===== config.mk =====
export PLATFORM = ihp-sg13g2
export DESIGN_NAME = apb_i2c_regfile
export DESIGN_NICKNAME = d
export VERILOG_FILES = /design/src/rtl/apb_i2c_regfile.sv
export SDC_FILE = /design/constraint.sdc
export NUM_CORES = 1
export LEC_CHECK = 0
export BUFFER_PORTS_ARGS = -buffer_cell sg13g2_buf_2
export CAP_MARGIN = 10
export CORE_UTILIZATION = 62
export DETAILED_ROUTE_END_ITERATION = 8
export PLACE_DENSITY = 0.88
export SETUP_SLACK_MARGIN = 0.4
export SYNTH_ARGS = -nofsm -noshare
export SYNTH_HDL_FRONTEND = slang
export SYNTH_SLANG_ARGS = --single-unit

===== constraint.sdc =====
create_clock -name PCLK -period 4 [get_ports PCLK]
set_input_delay 0.2 -clock PCLK [delete_from_list [all_inputs] [get_ports PCLK]]
set_output_delay 0.2 -clock PCLK [all_outputs]
set_load 0.02 [all_outputs]

===== src/rtl/apb_i2c_regfile.sv =====
`timescale 1ns/1ps
// APB slave register file for the I2C controller: config registers, TX/RX byte FIFOs, maskable irq.
// Latency: 2+WAIT_STATES PCLK per transfer; the core pops TX via tx_valid/tx_ready, and RX pushes have no backpressure.
module apb_i2c_regfile #(
  parameter int FIFO_DEPTH  = 4,
  parameter int WAIT_STATES = 0,
  parameter int ADDR_W      = 7
) (
  input  logic              PCLK,
  input  logic              PRESETn,
  input  logic              PSELx,
  input  logic              PENABLE,
  input  logic              PWRITE,
  input  logic [ADDR_W-1:0] PADDR,
  input  logic [7:0]        PWDATA,
  output logic [7:0]        PRDATA,
  output logic              PREADY,
  output logic              PSLVERR,
  output logic [7:0]        command_reg,
  output logic [7:0]        prescale_reg,
  output logic [7:0]        address_reg,
  input  logic [3:0]        status_in,
  output logic [7:0]        tx_data,
  output logic              tx_valid,
  input  logic              tx_ready,
  input  logic [7:0]        rx_data,
  input  logic              rx_valid,
  output logic              irq
);
  localparam int AW = $clog2(FIFO_DEPTH);
  localparam logic [2:0] WS = 3'(WAIT_STATES);

  typedef enum logic [1:0] {IDLE, SETUP, ACCESS} apb_state_t;
  apb_state_t st, cur, st_nxt;
  logic [2:0] cnt, cnt_nxt;

  always_ff @(posedge PCLK or negedge PRESETn) begin
    if (!PRESETn) begin
      st  <= IDLE;
      cnt <= '0;
    end else begin
      st  <= st_nxt;
      cnt <= cnt_nxt;
    end
  end

  // ACCESS is only reachable from a SETUP seen on an earlier edge, so a bus
  // caught mid-transfer by reset has to restart from SETUP.
  always_comb begin
    cur     = IDLE;
    st_nxt  = IDLE;
    cnt_nxt = cnt;
    PREADY  = 1'b0;
    if (PSELx && !PENABLE)
      cur = SETUP;
    else if (PSELx && PENABLE && st != IDLE)
      cur = ACCESS;
    PREADY = (cur == ACCESS) && (cnt == WS);
    st_nxt = PREADY ? IDLE : cur;
    case (cur)
      SETUP:   cnt_nxt = '0;
      ACCESS:  cnt_nxt = PREADY ? 3'd0 : cnt + 3'd1;
      default: cnt_nxt = cnt;
    endcase
  end

  logic       mapped, commit;
  logic [2:0] off;
  assign mapped = (PADDR[ADDR_W-1:4] == '0) && !PADDR[3];
  assign off    = PADDR[2:0];
  assign commit = PREADY;

  logic [7:0]  tx_mem [FIFO_DEPTH];
  logic [7:0]  rx_mem [FIFO_DEPTH];
  logic [AW:0] tx_wp, tx_rp, rx_wp, rx_rp;
  logic        tx_empty, tx_full, rx_empty, rx_full;
  logic        tx_push, tx_pop, rx_push, rx_pop;
  logic        tx_wr_hit, rx_rd_hit;

  assign tx_empty = (tx_wp == tx_rp);
  assign tx_full  = (tx_wp[AW] != tx_rp[AW]) && (tx_wp[AW-1:0] == tx_rp[AW-1:0]);
  assign rx_empty = (rx_wp == rx_rp);
  assign rx_full  = (rx_wp[AW] != rx_rp[AW]) && (rx_wp[AW-1:0] == rx_rp[AW-1:0]);

  assign tx_wr_hit = commit && PWRITE && mapped && (off == 3'd3);
  assign rx_rd_hit = commit && !PWRITE && mapped && (off == 3'd4);
  assign tx_push   = tx_wr_hit && !tx_full;
  assign tx_pop    = tx_valid && tx_ready;
  assign rx_push   = rx_valid && !rx_full;
  assign rx_pop    = rx_rd_hit && !rx_empty;

  assign tx_valid = !tx_empty;
  assign tx_data  = tx_mem[tx_rp[AW-1:0]];

  always_ff @(posedge PCLK or negedge PRESETn) begin
    if (!PRESETn) begin
      tx_wp <= '0;
      tx_rp <= '0;
      rx_wp <= '0;
      rx_rp <= '0;
    end else begin
      if (tx_push) tx_wp <= tx_wp + 1'b1;
      if (tx_pop)  tx_rp <= tx_rp + 1'b1;
      if (rx_push) rx_wp <= rx_wp + 1'b1;
      if (rx_pop)  rx_rp <= rx_rp + 1'b1;
    end
  end

  always_ff @(posedge PCLK) begin
    if (tx_push) tx_mem[tx_wp[AW-1:0]] <= PWDATA;
    if (rx_push) rx_mem[rx_wp[AW-1:0]] <= rx_data;
  end

  logic [4:0] irq_en;
  logic [4:2] sticky, sticky_set, sticky_clr;

  assign sticky_set = {rx_rd_hit && rx_empty, rx_valid && rx_full, tx_wr_hit && tx_full};
  assign sticky_clr = (commit && PWRITE && mapped && off == 3'd7) ? PWDATA[4:2] : 3'b000;

  always_ff @(posedge PCLK or negedge PRESETn) begin
    if (!PRESETn) begin
      command_reg  <= '0;
      prescale_reg <= '0;
      address_reg  <= '0;
      irq_en       <= '0;
      sticky       <= '0;
    end else begin
      if (commit && PWRITE && mapped) begin
        case (off)
          3'd0:    command_reg  <= PWDATA;
          3'd1:    prescale_reg <= PWDATA;
          3'd2:    address_reg  <= PWDATA;
          3'd6:    irq_en       <= PWDATA[4:0];
          default: ;
        endcase
      end
      // set after clear: a flag raised on the W1C edge survives
      sticky <= (sticky & ~sticky_clr) | sticky_set;
    end
  end

  logic [4:0] irq_stat;
  logic [7:0] rdata;
  logic       err;
  assign irq_stat = {sticky, !rx_empty, tx_empty};
  assign irq      = |(irq_stat & irq_en);

  always_comb begin
    rdata = '0;
    if (mapped) begin
      case (off)
        3'd0:    rdata = command_reg;
        3'd1:    rdata = prescale_reg;
        3'd2:    rdata = address_reg;
        3'd4:    rdata = rx_empty ? 8'h00 : rx_mem[rx_rp[AW-1:0]];
        3'd5:    rdata = {status_in, rx_full, rx_empty, tx_full, tx_empty};
        3'd6:    rdata = {3'b000, irq_en};
        3'd7:    rdata = {3'b000, irq_stat};
        default: rdata = '0;
      endcase
    end
  end

  assign err     = !mapped || (PWRITE && off == 3'd3 && tx_full) || (!PWRITE && off == 3'd4 && rx_empty);
  assign PRDATA  = PREADY ? rdata : 8'h00;
  assign PSLVERR = PREADY && err;
endmodule

==> results of run 1 <==
-- cells in the mapped netlist --
library cell,count
sg13g2_a21o_1,1
sg13g2_a21oi_1,13
sg13g2_a221oi_1,3
sg13g2_a22oi_1,11
sg13g2_and2_1,9
sg13g2_and4_1,2
sg13g2_buf_1,29
sg13g2_buf_2,4
sg13g2_buf_4,5
sg13g2_buf_8,1
sg13g2_dfrbpq_1,113
sg13g2_inv_1,11
sg13g2_mux2_1,98
sg13g2_mux4_1,15
sg13g2_nand2_1,21
sg13g2_nand2b_1,2
sg13g2_nand3_1,14
sg13g2_nand3b_1,4
sg13g2_nand4_1,7
sg13g2_nor2_1,19
sg13g2_nor2b_1,5
sg13g2_nor3_1,2
sg13g2_nor3_2,4
sg13g2_nor4_2,1
sg13g2_o21ai_1,20
sg13g2_or2_1,2
sg13g2_or3_1,1
sg13g2_tiehi,1
sg13g2_xnor2_1,14
sg13g2_xor2_1,4
-- power breakdown --
part,internal [uW],switching (uW)
logic,297,177
clock network,604,356
registers,1800,84.6
total,2700,617
-- logic make-up after synthesis --
group | count (synthesis) | synth area share [%]
multiplexers | 113 | 23.8
other | 1 | 0.0734
XOR/XNOR | 18 | 2.64
AND/OR/NAND/NOR | 93 | 8.64
flip-flops | 113 | 56.0
buffers and inverters | 50 | 4.07
AO/OA/AOI/OAI | 48 | 4.80
-- worst min path at each step --
| stage | from | endpoint | slack (ns) |
|---|---|---|---|
| 2_1_floorplan | PENABLE | st[0]$_DFF_PN0_ | 0.26 |
| 3_3_place_gp | rx_wp[2]$_DFFE_PN0P_ | rx_wp[2]$_DFFE_PN0P_ | 0.28 |
| 3_5_place_dp | rx_wp[2]$_DFFE_PN0P_ | rx_wp[2]$_DFFE_PN0P_ | 0.28 |
| 4_1_cts | PWDATA[6] | tx_mem[2][6]$_DFFE_PP_ | 0.01 |
| 5_1_grt | PWDATA[3] | tx_mem[0][3]$_DFFE_PP_ | 0.002 |
| 6_report | PWDATA[2] | command_reg[2]$_DFFE_PN0P_ | 0.03 |
-- what timing repair did --
action                                 CTS  global route
setup endpoints to repair                0             0
setup buffers                            0             0
hold buffers                            13             2
endpoints found under the hold margin   39             5
-- routing by layer --
| layer | routed length, um | global-route usage (%) |
|---|---|---|
| Metal2 | 10400 | 27.1 |
| Metal3 | 7720 | 14.6 |
| Metal4 | 901 | 0.629 |
| Metal5 | 0 | 0 |
-- layout make-up --
class                      instances  area share (%)
multi-input combinational        272            32.8
timing repair buffer             112            9.05
clock inverter                    15           0.679
sequential                       113            46.0
inverter                          11           0.498
tie                               64            3.86
clock buffer                      49            7.12
-- through the flow --
stage                     cell area (um2)  setup WS [ns]
after floorplan                     10300           2.69
after global placement              10800           2.14
after detailed placement            10800           2.07
after CTS                           12000           2.11
after global routing                12000           1.97
final                               12000           2.12
==> results, run 1 <==
- The flow ran to the end, but the final reports show violations.
- The checks that failed: max-fanout violations.
- The final layout net count is 657.
- The utilization after layout is 76.7%.
- The setup clock skew after layout is 0.0155 ns.
- Setup repair after global routing left no endpoint under its margin.
- Summing all flip-flop and latch instances after layout gives 5540 um2.
- In this run the tightest slew margin relative to its limit is 69.7%.
- The total count of max-transition violations in the final report is 0.
- The die extent in x is 161 um.
- The cell total after placement is 557.
- The maximum number of pins on one net before global-route repair is 17.
- Global routing used 10.2% of the available tracks across all layers.
- The floorplan step defined a die boundary enclosing 26000 um2.
- Overall power consumption after layout is estimated at 3320 uW.
- Along the worst path, the maximum fanout reaches 7.
- The layout cell share with drive strength beyond 1 is 20.6%.
- The starting utilization of the core area is 63.0%.
- The filler cells instantiated in the layout total 600.
- In this run the remaining antenna-violating nets after routing total 0.
- Summed over all cells, the static leakage comes to 0.321 uW.
- The root cell of the clock tree is sg13g2_buf_4.
- The cell area that synthesis handed to floorplanning was 9890 um2.
- Hold is met by 0.0342 ns.
- The critical register-to-register path startpoint is cnt[0]$_DFFE_PN0P_.
- For this run, the number of Yosys warnings is 1.
- The average cell area after synthesis is 22.7 um2.
- The violation count after the first detailed-routing iteration is 230.
- The multi-input combinational cells in the finished layout cover a total of 3940 um2.
- The wire length of the first global-routing pass is 29.8 mm.
- After clock tree synthesis, the clock-pin slew on the worst setup and hold paths is 0.04 ns.
- The achievable clock frequency is 0.531 GHz.
- Data arrives at the worst endpoint at 1.68 ns.
- By startpoint and endpoint, the worst setup path is classified as flip-flop to output pin.
- The kind of start point of the critical path is a flip-flop.
- The actual slew at the worst max-slew pin is 0.760 ns.
- The worst hold path was traced through 2 stages.
- Setup violations remaining at the end of the flow were counted as 0.
- The total negative setup slack is 0 ns.
- The post-route non-filler standard cell count is 636.
- Buffers placed on the I/O ports in this run total 77.
- From bottom edge to top edge, the die measures 161 um.
- The clock sink count is 113.
- The buffer depth of the longest clock path is 3.
- The overall overflow remaining after global route is 0.
- The kind of cell with the highest combined delay on the critical path is simple AND/OR/NAND/NOR gates.
- The number of distinct library cells after synthesis is 30.
- Following the worst setup path forward leads to its endpoint at PRDATA[7].
- The pre-antenna-repair detailed-routing pass consisted of 5 iterations.
- At the end of routability-driven placement, the weighted congestion stood at 0.491.
- The number of vias per cell after detailed routing is 6.20.
- The share of the Yosys chip area taken by registers is 56.0%.
- The data required time of the critical path is 3.80 ns.
- The overall via count from detail_route is 3946.
- The total clock buffers created by CTS is 49.
- The core area is 15700 um2.
- The synthesized netlist cell count is 436.
- The number of antenna diodes in the final layout is 0.
- The number of max-fanout violations in the final report is 1.
- The synthesized design spends more area on one cell type than any other, namely sg13g2_dfrbpq_1.
- The most critical setup path has its startpoint at rx_rp[1]$_DFFE_PN0P_.
- The number of cells upsized or downsized after cts is 0.
- The area fraction of the dominant cell type after synthesis is 56.0%.
- The slowest stage of the critical path belongs to the cell sg13g2_nand3b_1.
- The library cell used most frequently in the layout, excluding fill and tap cells, is sg13g2_dfrbpq_1.
- After floorplanning, the core was divided into 33 placement rows.
- After layout, the minimum clock period comes to 1.88 ns.
- The TritonCTS clock tree is done.
- The number of global-route vias before repair is 4108.
- In this run, synthesis produced a sequential element count of 113.
- The hold violation count in the final report is 0.
- STA classifies the critical path endpoint as an output pin.
- The I/O pin count is 78.
- The detailed-route wire length is 19.0 mm.
- The H-tree was split into 5 levels.
- The final period utilization is 47.0%.
- Dividing total power by cell area gives a power density of 276 nW/um2.
- The number of cells on the worst reg-to-reg path is 5.
- The worst-case vdd ir drop is 5.04 mV.
- The area growth from synthesis to layout is 21.7%.
- Walking the worst path, the cells encountered are xnor2_1 > nand3b_1 > and2_1 > a221oi_1 > nor2_1 > buf_2.
- The number of antenna violations at the first check in global routing is 0.
- The number of cells on the critical path is 6.
- In the layout the commonest cells are 113 x sg13g2_dfrbpq_1, 98 x sg13g2_mux2_1, 77 x sg13g2_buf_2, 64 x sg13g2_tiehi, 33 x sg13g2_buf_4.
- The largest incremental delay on the critical path is 0.28 ns.
- The class of the tightest hold or removal check is input pin to flip-flop.
- Across the run, the number of max-cap violations was 0.
- The destination of the worst register-to-register timing path is tx_mem[1][1]$_DFFE_PP_.
- The number of tap instances is 0.
- For this run, design rule violations remaining after detail routing come to 0.
- The clock latency at the later pin of the worst-skew pair is 0.43 ns.
- Dividing the detail-routed wire length by the instance count gives 29.9 um.
- The count of buffer and inverter cells on the critical path is 1.
- The flop-to-flop setup slack is 2.13 ns.
- By area the synthesized netlist is led by sg13g2_dfrbpq_1 56%, sg13g2_mux2_1 18%, sg13g2_mux4_1 5.8%.
- The detailed placement HPWL is 14.0 mm.
Note: power is estimated with default switching activity, not from simulation.
==> run 2: changes to the inputs <==
--- a/config.mk
+++ b/config.mk
@@ -7,9 +7,9 @@
 export LEC_CHECK = 0
 export BUFFER_PORTS_ARGS = -buffer_cell sg13g2_buf_2
 export CAP_MARGIN = 10
-export CORE_UTILIZATION = 62
+export CORE_UTILIZATION = 52
 export DETAILED_ROUTE_END_ITERATION = 8
-export PLACE_DENSITY = 0.88
+export PLACE_DENSITY = 0.78
 export SETUP_SLACK_MARGIN = 0.4
 export SYNTH_ARGS = -nofsm -noshare
 export SYNTH_HDL_FRONTEND = slang
==> constraint.sdc (replaced) <==
create_clock -name PCLK -period 1.68 [get_ports PCLK]
set_input_delay 0.084 -clock PCLK [delete_from_list [all_inputs] [get_ports PCLK]]
set_output_delay 0.084 -clock PCLK [all_outputs]
set_load 0.02 [all_outputs]
==> run 2 against run 1 <==
  * The run still ends with max-fanout violations unresolved
  * Critical path depth rose by 1
  * Wire length rose by 6.6%
  * Sequential power rose by 140%
  * Global-route usage fell by 1.3 points
  * Sequential share of layout area fell by 3.6 points
  * Power rose by 150%
  * Register-to-register slack got worse by 1.9 ns
  * Die area rose by 15%
  * Via count rose by 6.6%
  * Clock power rose by 140%
  * Largest cell class unchanged
  * Highest routed layer unchanged
==> results, run 2 (synthesis gave the netlist of run 1 again) <==
- The hold violation count in the final report is 0.
- The kind of start point of the critical path is a flip-flop.
- The maximum number of pins on one net before global-route repair is 17.
- The internal power of the cells totals 6640 uW.
- The number of tap instances is 0.
- The I/O pin count is 78.
- The buffer depth of the longest clock path is 3.
- The clock network accounts for 27.8% of the total power.
- The total routed wire length on the Metal2 layer is 11.3 mm.
- The average wire length per cell after detail routing is 28.4 um.
- The final reports fail on max-fanout violations.
- The final layout net count is 735.
- Between clock sinks in the finished design, the worst skew comes to 0.00985 ns.
- From synthesis to final layout, the design area changed by 32.6%.
- The data arrival at the endpoint of the critical path is 1.39 ns.
- The total count of max-transition violations in the final report is 0.
- The quantity of I/O buffers inserted on ports is 77.
- The most critical setup path has its startpoint at rx_rp[0]$_DFFE_PN0P_.
- The net switching power is 1580 uW.
- The worst hold path was traced through 5 stages.
- The layout cell share with drive strength beyond 1 is 27.6%.
- For this configuration, the core starts out at a cell density of 52.9%.
- The first detailed-routing pass ran for 4 iterations.
- The critical path is of the flip-flop to output pin type.
- The worst hold slack across all endpoints is 0.0512 ns.
- After detailed routing, the number of remaining DRC violations is 0.
- The number of max-fanout violations in the final report is 1.
- At the pin with the least slew margin, the transition time is 0.371 ns.
- The total negative setup slack is 0 ns.
- The clock latency at the later pin of the worst-skew pair is 0.43 ns.
- The number of antenna cells inserted is 0.
- After routing the design area is 13100 um2.
- The destination of the worst register-to-register timing path is tx_mem[3][4]$_DFFE_PP_.
- Measured in cells, the most critical reg-to-reg path has a length of 8.
- Summed over all nets, wire length on Metal4 after detailed routing comes to 1.01 mm.
- The max-cap violation count is 0.
- At the worst endpoint, the required time is 1.60 ns.
- The all-layer global routing usage is 8.89%.
- The combinational share of power is 17.7%.
- The time the worst path needs with I/O delays and setup is 1.47 ns.
- The number of global-route vias before repair is 4295.
- The total clock buffers created by CTS is 49.
- The root cell of the clock tree is sg13g2_buf_4.
- The overall via count from detail_route is 4205.
- The CTS H-tree depth is 5.
- The placed instances occupy a cell area of 10900 um2.
- Clock tree synthesis found a total of 113 sinks.
- Setup slack on the worst reg-to-reg path comes out at 0.26 ns.
- The overall overflow remaining after global route is 0.
- The die footprint is 29900 um2.
- Sequential cells account for 54.5% of the total power.
- The last weighted congestion value of the routability-driven placer is 0.526.
- Power spread over the standard cell area amounts to 627 nW/um2.
- The cell leakage power is 0.455 uW.
- Setup violations remaining at the end of the flow were counted as 0.
- Net switching is 19.2% of the power.
- The core area is 18700 um2.
- The worst setup path endpoint is irq.
- The number of antenna violations at the first check in global routing is 0.
- The detailed placement HPWL is 13.9 mm.
- The Metal3 layer wire length in the routed design is 7.96 mm.
- The TritonCTS clock tree is done.
- In the layout the commonest cells are 98 x sg13g2_mux2_1, 98 x sg13g2_dfrbpq_1, 84 x sg13g2_buf_2, 64 x sg13g2_tiehi, 61 x sg13g2_buf_1.
- The initialized floorplan defines 36 standard-cell rows.
- The critical register-to-register path startpoint is tx_wp[2]$_DFFE_PN0P_.
- Once detail routing completed, the nets flagged for antenna violations numbered 0.
- The clock transition time at the flip-flop clock pins of the worst setup and hold paths is 0.04 ns.
- The detailed-route wire length is 20.3 mm.
- Measured along the x axis, the die boundary spans 173 um.
- The violation count after the first detailed-routing iteration is 305.
- The flow ran to the end, but the final reports show violations.
- The first global-routing pass estimated 30.2 mm of wire.
- STA classifies the critical path endpoint as an output pin.
- The maximum net fanout on the critical path is 4.
- The top layer used by detailed routing is Metal4.
- The achievable clock frequency is 0.680 GHz.
- Setup repair after global routing could not meet its margin everywhere.
- Dividing the detail-routed via count by the number of cells gives 5.89.
- The worst-case headroom to the max-slew limit is 85.2%.
- IR analysis of the VDD net gives a maximum drop of 13.0 mV.
- The class of the tightest hold or removal check is input pin to flip-flop.
- Of the available clock period, the critical path in the final layout requires 87.6%.
- The die extent in y is 173 um.
[run 2: cell count changes in the layout (fill, tap and decap cells not counted), moves of 5 or more]
cell,previous run,this run
sg13g2_a21oi_1,13,8
sg13g2_a21oi_2,0,5
sg13g2_buf_1,20,61
sg13g2_buf_2,77,84
sg13g2_buf_4,33,39
sg13g2_buf_8,16,31
sg13g2_dfrbpq_1,113,98
sg13g2_dfrbpq_2,0,15
sg13g2_dlygate4sd3_1,15,23
sg13g2_nor2_1,19,13
sg13g2_nor2_2,0,6
[run 2: power groups by stage]
stage          clock network (uW)  registers [uW]  logic [uW]
2_1_floorplan                   0            4430         954
3_3_place_gp                    0            4510        1090
3_5_place_dp                    0            4530        1110
4_1_cts                      2290            4480        1300
5_1_grt                      2440            4520        1550
6_report                     2290            4480        1450
[run 2: cell type report]
type | instances | area (um2)
timing repair buffer | 190 | 2070
tie | 64 | 464
multi-input combinational | 272 | 4020
clock buffer | 49 | 856
fill | 808 | 5570
inverter | 11 | 59.9
sequential | 113 | 5560
clock inverter | 15 | 81.6
[run 2: repair_timing]
| item | CTS | global route |
|---|---|---|
| endpoints found under the setup margin | 105 | 98 |
| hold buffers | 23 | 0 |
| pin swaps | 29 | 23 |
| resized for setup | 48 | 37 |
| endpoints found under the hold margin | 108 | 0 |
| setup buffers | 37 | 21 |
[run 2: how the worst min path moves through the flow]
stage	startpoint	end	slack (ns)
3_5_place_dp	PENABLE	st[0]$_DFF_PN0_	0.22
6_report	PADDR[1]	sticky[2]$_DFF_PN0_	0.05
2_1_floorplan	PENABLE	st[0]$_DFF_PN0_	0.15
5_1_grt	PADDR[1]	sticky[2]$_DFF_PN0_	0.06
4_1_cts	PADDR[1]	sticky[2]$_DFF_PN0_	0.007
3_3_place_gp	PENABLE	st[0]$_DFF_PN0_	0.22
[run 2: per-layer routing]
layer,vias up,track usage [%]
Metal1,2136,-
Metal2,1918,24.3
Metal3,151,12.6
Metal4,0,0.195
Metal5,-,0
[run 2: metrics by stage]
stage	setup slack (ns)	instances	utilization [%]	power [uW]
global placement	0.207	569	58.6	5590
global route	0.0813	714	70.2	8510
CTS	0.194	693	68.2	8070
floorplan	0.415	499	-	5390
detailed placement	0.120	569	58.6	5640
finish	0.209	714	70.2	8220
[run 2: worst max-delay path: stages (launching register included)]
cell and delay [ns]:
sg13g2_dfrbpq_2 0.21, sg13g2_xnor2_1 0.11, sg13g2_nand3b_1 0.13, sg13g2_buf_2 0.12, sg13g2_buf_2 0.09, sg13g2_nand2_1 0.05, sg13g2_nand4_1 0.13, sg13g2_buf_2 0.14
==> run 3: changes to the inputs <==
--- a/config.mk
+++ b/config.mk
@@ -5,11 +5,12 @@
 export SDC_FILE = /design/constraint.sdc
 export NUM_CORES = 1
 export LEC_CHECK = 0
+export ABC_AREA = 1
 export BUFFER_PORTS_ARGS = -buffer_cell sg13g2_buf_2
 export CAP_MARGIN = 10
 export CORE_UTILIZATION = 52
 export DETAILED_ROUTE_END_ITERATION = 8
-export PLACE_DENSITY = 0.78
+export PLACE_DENSITY = 0.77
 export SETUP_SLACK_MARGIN = 0.4
 export SYNTH_ARGS = -nofsm -noshare
 export SYNTH_HDL_FRONTEND = slang
==> constraint.sdc (replaced) <==
create_clock -name PCLK -period 1.68 [get_ports PCLK]
set_input_delay 0.084 -clock PCLK [delete_from_list [all_inputs] [get_ports PCLK]]
set_output_delay 0.084 -clock PCLK [all_outputs]
set_load 0.01 [all_outputs]
==> run 3 against run 2 <==
  * The flow still finishes with violations (max-fanout violations)
  * Sequential share of layout area is 5.5 points lower
  * Sequential power is essentially flat
  * Register-to-register slack got worse by 0.08 ns
  * Clock power rose by 76%
  * Cell count up 40%
  * Synthesized cell count is 56% higher
  * Worst hold slack worse by 0.013 ns
  * Sequential cell count did not move
  * Clock-buffer cell count stayed put
  * Critical endpoint is now tx_mem[3][3]$_DFFE_PP_
==> results, run 3 <==
- The die extent in y is 178 um.
- The synthesized design spends more area on one cell type than any other, namely sg13g2_dfrbpq_1.
- The worst setup path is of the flip-flop to flip-flop kind.
- Once placement completed, the tool counted placed cells totaling 834.
- The post-place setup slack is 0.374 ns.
- The die footprint is 31700 um2.
- The hold path depth is 4.
- Among the stages of the critical path, the cell type that occurs most often is sg13g2_buf_1.
- The checks that failed: max-fanout violations.
- The starting utilization of the core area is 53.3%.
- The count of unresolved DRC violations after routing is 0.
- The number of warnings reported in the yosys synthesis log is 1.
- The number of global-route vias before repair came to 5735.
- In this run, the number of DRC markers left after iteration 0 of detailed routing was 498.
- Compared with the post-synthesis result, the final layout area differs by 41.7%.
- The number of flip-flops and latches in the synthesized netlist is 113.
- The number of distinct library cells after synthesis is 28.
- The flop-to-flop setup slack is 0.18 ns.
- The routed design has 28.7 mm of wire.
- The TritonCTS clock tree is done.
- The startpoint identified for the worst hold timing path is PADDR[2].
- For the final routed database, the setup TNS stands at 0 ns.
- The count of final setup violators is 0.
- The hold violation count in the final report is 0.
- The layout has 788 filler cells.
- Setup repair after global routing could not meet its margin everywhere.
- Entering global routing, the biggest net connects 17 pins.
- Based on the critical path, the design can be clocked at up to 0.666 GHz.
- Among all flip-flop cells after synthesis, the most frequent one is sg13g2_dfrbpq_1.
- The kind of start point of the critical path is a flip-flop.
- The final period utilization is 89.4%.
- Counting along the longest clock path gives a buffer depth of 3.
- The clock latency at the later pin of the worst-skew pair is 0.38 ns.
- The number of rows created at floorplan is 37.
- The finished layout holds 1002 standard cells, fillers aside.
- The average cell area after synthesis is 15.6 um2.
- The clock arrives with 0.0157 ns of skew.
- The total count of max-transition violations in the final report is 0.
- During placement, the flow inserted port buffers numbering 77.
- After synthesis, the most frequently instantiated cells are 179 x sg13g2_nand2_1, 113 x sg13g2_dfrbpq_1, 75 x sg13g2_o21ai_1.
- The max-cap violation count is 0.
- Data on the critical path arrives at its endpoint at 1.74 ns.
- The number of max-fanout violations in the final report came to 1.
- After detailed routing, the number of vias per cell comes to 6.18.
- The number of cells on the worst reg-to-reg path is 13.
- The endpoint of the worst hold path is tx_wp[1]$_DFFE_PN0P_.
- Power spread over the standard cell area amounts to 689 nW/um2.
- The net count of the finished layout is 1023.
- The total clock buffers created by CTS is 49.
- The average wire length per cell after detail routing is 28.6 um.
- The library cell used most frequently in the layout, excluding fill and tap cells, is sg13g2_nand2_1.
- The library cell with the highest instance count after synthesis is sg13g2_nand2_1.
- The analysis attributes to cell leakage a power of 0.450 uW.
- Across the whole layout, storage elements account for 5560 um2.
- The number of iterations in the first detailed-routing pass is 5.
- The number of tap instances is 0.
- The destination of the worst register-to-register timing path is tx_mem[3][3]$_DFFE_PP_.
- The sequential fraction of the synthesis area is 52.1%.
- After synthesis, the largest area contributor takes up 52.1% of total cell area.
- For the pin with the worst max-slew slack, the measured transition is 0.283 ns.
- In this design, the stage delay of the slowest critical-path cell is 0.21 ns.
- Across every metal layer, demand over resource in global routing totals 10.9%.
- The multi-input logic area is 4470 um2.
- The count of nets left with antenna violations once routing finished came out at 0.
- The number of antenna violations at the first check in global routing is 0.
- Leaving out fill and tap cells, the most frequent cells in the layout are 155 x sg13g2_nand2_1, 101 x sg13g2_dfrbpq_1, 98 x sg13g2_buf_2, 75 x sg13g2_o21ai_1, 69 x sg13g2_buf_1.
- During I/O placement, the number of pins put on the boundary was 78.
- The critical path contains buffers and inverters numbering 9 combined.
- The utilization after layout is 75.6%.
- The tightest min-delay check is of the input pin to flip-flop type.
- The routed design could run at a clock period as short as 1.50 ns.
- After synthesis the cells add up to 10600 um2.
- The clock sink count is 113.
- The slowest stage cell on the critical path is sg13g2_dfrbpq_1.
- Summed over all nets, the half-perimeter wirelength after detailed placement is 16.9 mm.
- Global routing finished with a remaining overflow of 0.
- Sorting the synthesized cells by area gives the leading types as sg13g2_dfrbpq_1 52%, sg13g2_nand2_1 12%, sg13g2_o21ai_1 6.4%.
- The kind of end point of the critical path is a flip-flop.
- The H-tree generated during clock tree synthesis spans 5 levels.
- The worst-case vdd ir drop is 25.9 mV.
- Hold timing on the final database bottoms out at a slack of 0.0386 ns.
- Along the worst path, the maximum fanout reaches 6.
- The cell sitting at the root of the clock tree is a sg13g2_buf_8.
- In this run the critical register-to-register path is launched from tx_wp[2]$_DFFE_PN0P_.
- STA puts the critical path data required time at 1.92 ns.
- The last weighted congestion value of the routability-driven placer is 0.563.
- The critical path goes through xnor2_1 > nand3b_1 > buf_1 > buf_1 > buf_1 > buf_1 > buf_1 > buf_1 > buf_2 > buf_8 > buf_16 > nand4_1 > nand2_1.
- The wire length of the first global-routing pass is 39.0 mm.
- Grouping stages by cell kind, the critical path spends the most delay in buffers and inverters.
- The layout cell share with drive strength beyond 1 is 27.3%.
- The worst-case headroom to the max-slew limit is 88.7%.
- Across all setup checks in the final design, the least slack found is 0.178 ns.
- The die extent in x is 178 um.
- The overall via count from detail_route is 6189.
- The synthesized netlist cell count is 682.
- The run finished, with violations left.
- The number of antenna diodes in the final layout is 0.
- The clock transition time at the flip-flop clock pins of the worst setup and hold paths is 0.03 ns.
- The total area inside the core boundary comes to 19900 um2.
-- run 3: cell types whose count changed after synthesis, sizes merged, moves of 15 or more --
cell	change
mux4	-15
nand2b	+24
inv	+34
nand4	+27
nand2	+165
o21ai	+55
nor2	+32
mux2	-98
-- run 3: per-stage QoR --
step / total power [uW] / instance area, um2
detailed placement: 5640 / 11600
finish: 10400 / 15100
global route: 10700 / 15100
CTS: 9840 / 14100
floorplan: 5320 / 11100
global placement: 5570 / 11600
-- run 3: power by group --
part | internal [uW] | total [uW] | switching, uW
clock network | 2840 | 4020 | 1180
registers | 4270 | 4460 | 190
logic | 920 | 1900 | 982
-- run 3: what timing repair did --
item / in CTS / in global routing
cloned: 0 / 0
setup buffers: 39 / 43
hold buffers: 22 / 0
endpoints found under the setup margin: 52 / 109
gates resized for setup: 49 / 117
pin swaps: 18 / 46
hold endpoints to repair: 73 / 0
-- run 3: worst max-delay path by stage --
| stage | cells past startpoint | start | slack, ns | to |
|---|---|---|---|---|
| after floorplan | 8 | rx_rp[1]$_DFFE_PN0P_ | 0.69 | rx_mem[1][7]$_DFFE_PP_ |
| after CTS | 7 | rx_rp[0]$_DFFE_PN0P_ | 0.30 | PRDATA[0] |
| after detailed placement | 8 | cnt[1]$_DFFE_PN0P_ | 0.37 | tx_mem[3][6]$_DFFE_PP_ |
| after global routing | 13 | tx_wp[2]$_DFFE_PN0P_ | 0.09 | tx_mem[3][7]$_DFFE_PP_ |
| after global placement | 8 | PADDR[1] | 0.42 | tx_mem[3][0]$_DFFE_PP_ |
| final | 13 | tx_wp[2]$_DFFE_PN0P_ | 0.18 | tx_mem[3][3]$_DFFE_PP_ |
-- run 3: area by class of cell --
type,instances,share of cell area (%)
multi-input cells,486,29.7
flip-flops and latches,113,36.9
inverters,45,1.78
repair buffers,230,18.1
clock buffers,49,9.98
clock inverters,15,0.542
tie cells,64,3.08
-- run 3: metal layers --
layer | GRT usage [%] | vias up | wire length [um]
Metal5 | 0 | - | 17
Metal2 | 28.1 | 2877 | 14500
Metal1 | - | 2920 | -
Metal4 | 0.685 | 9 | 2630
Metal3 | 16.2 | 383 | 11500
-- run 3: worst reg2reg max path: cells and delay by family, from the launching register on --
kind | cells | stage delay, ns
DFF | 1 | 0.21
buffers and inverters | 9 | 0.66
xor gates and xnor gates | 1 | 0.13
and+or+nand+nor | 3 | 0.38
-- run 3: logic make-up after synthesis --
logic type	after synthesis	synth area share, %
simple gates	352	27.5
xor+xnor	16	2.18
compound gates	118	10.8
buf+inv	82	7.44
flops	113	52.1
other cells	1	0.0683
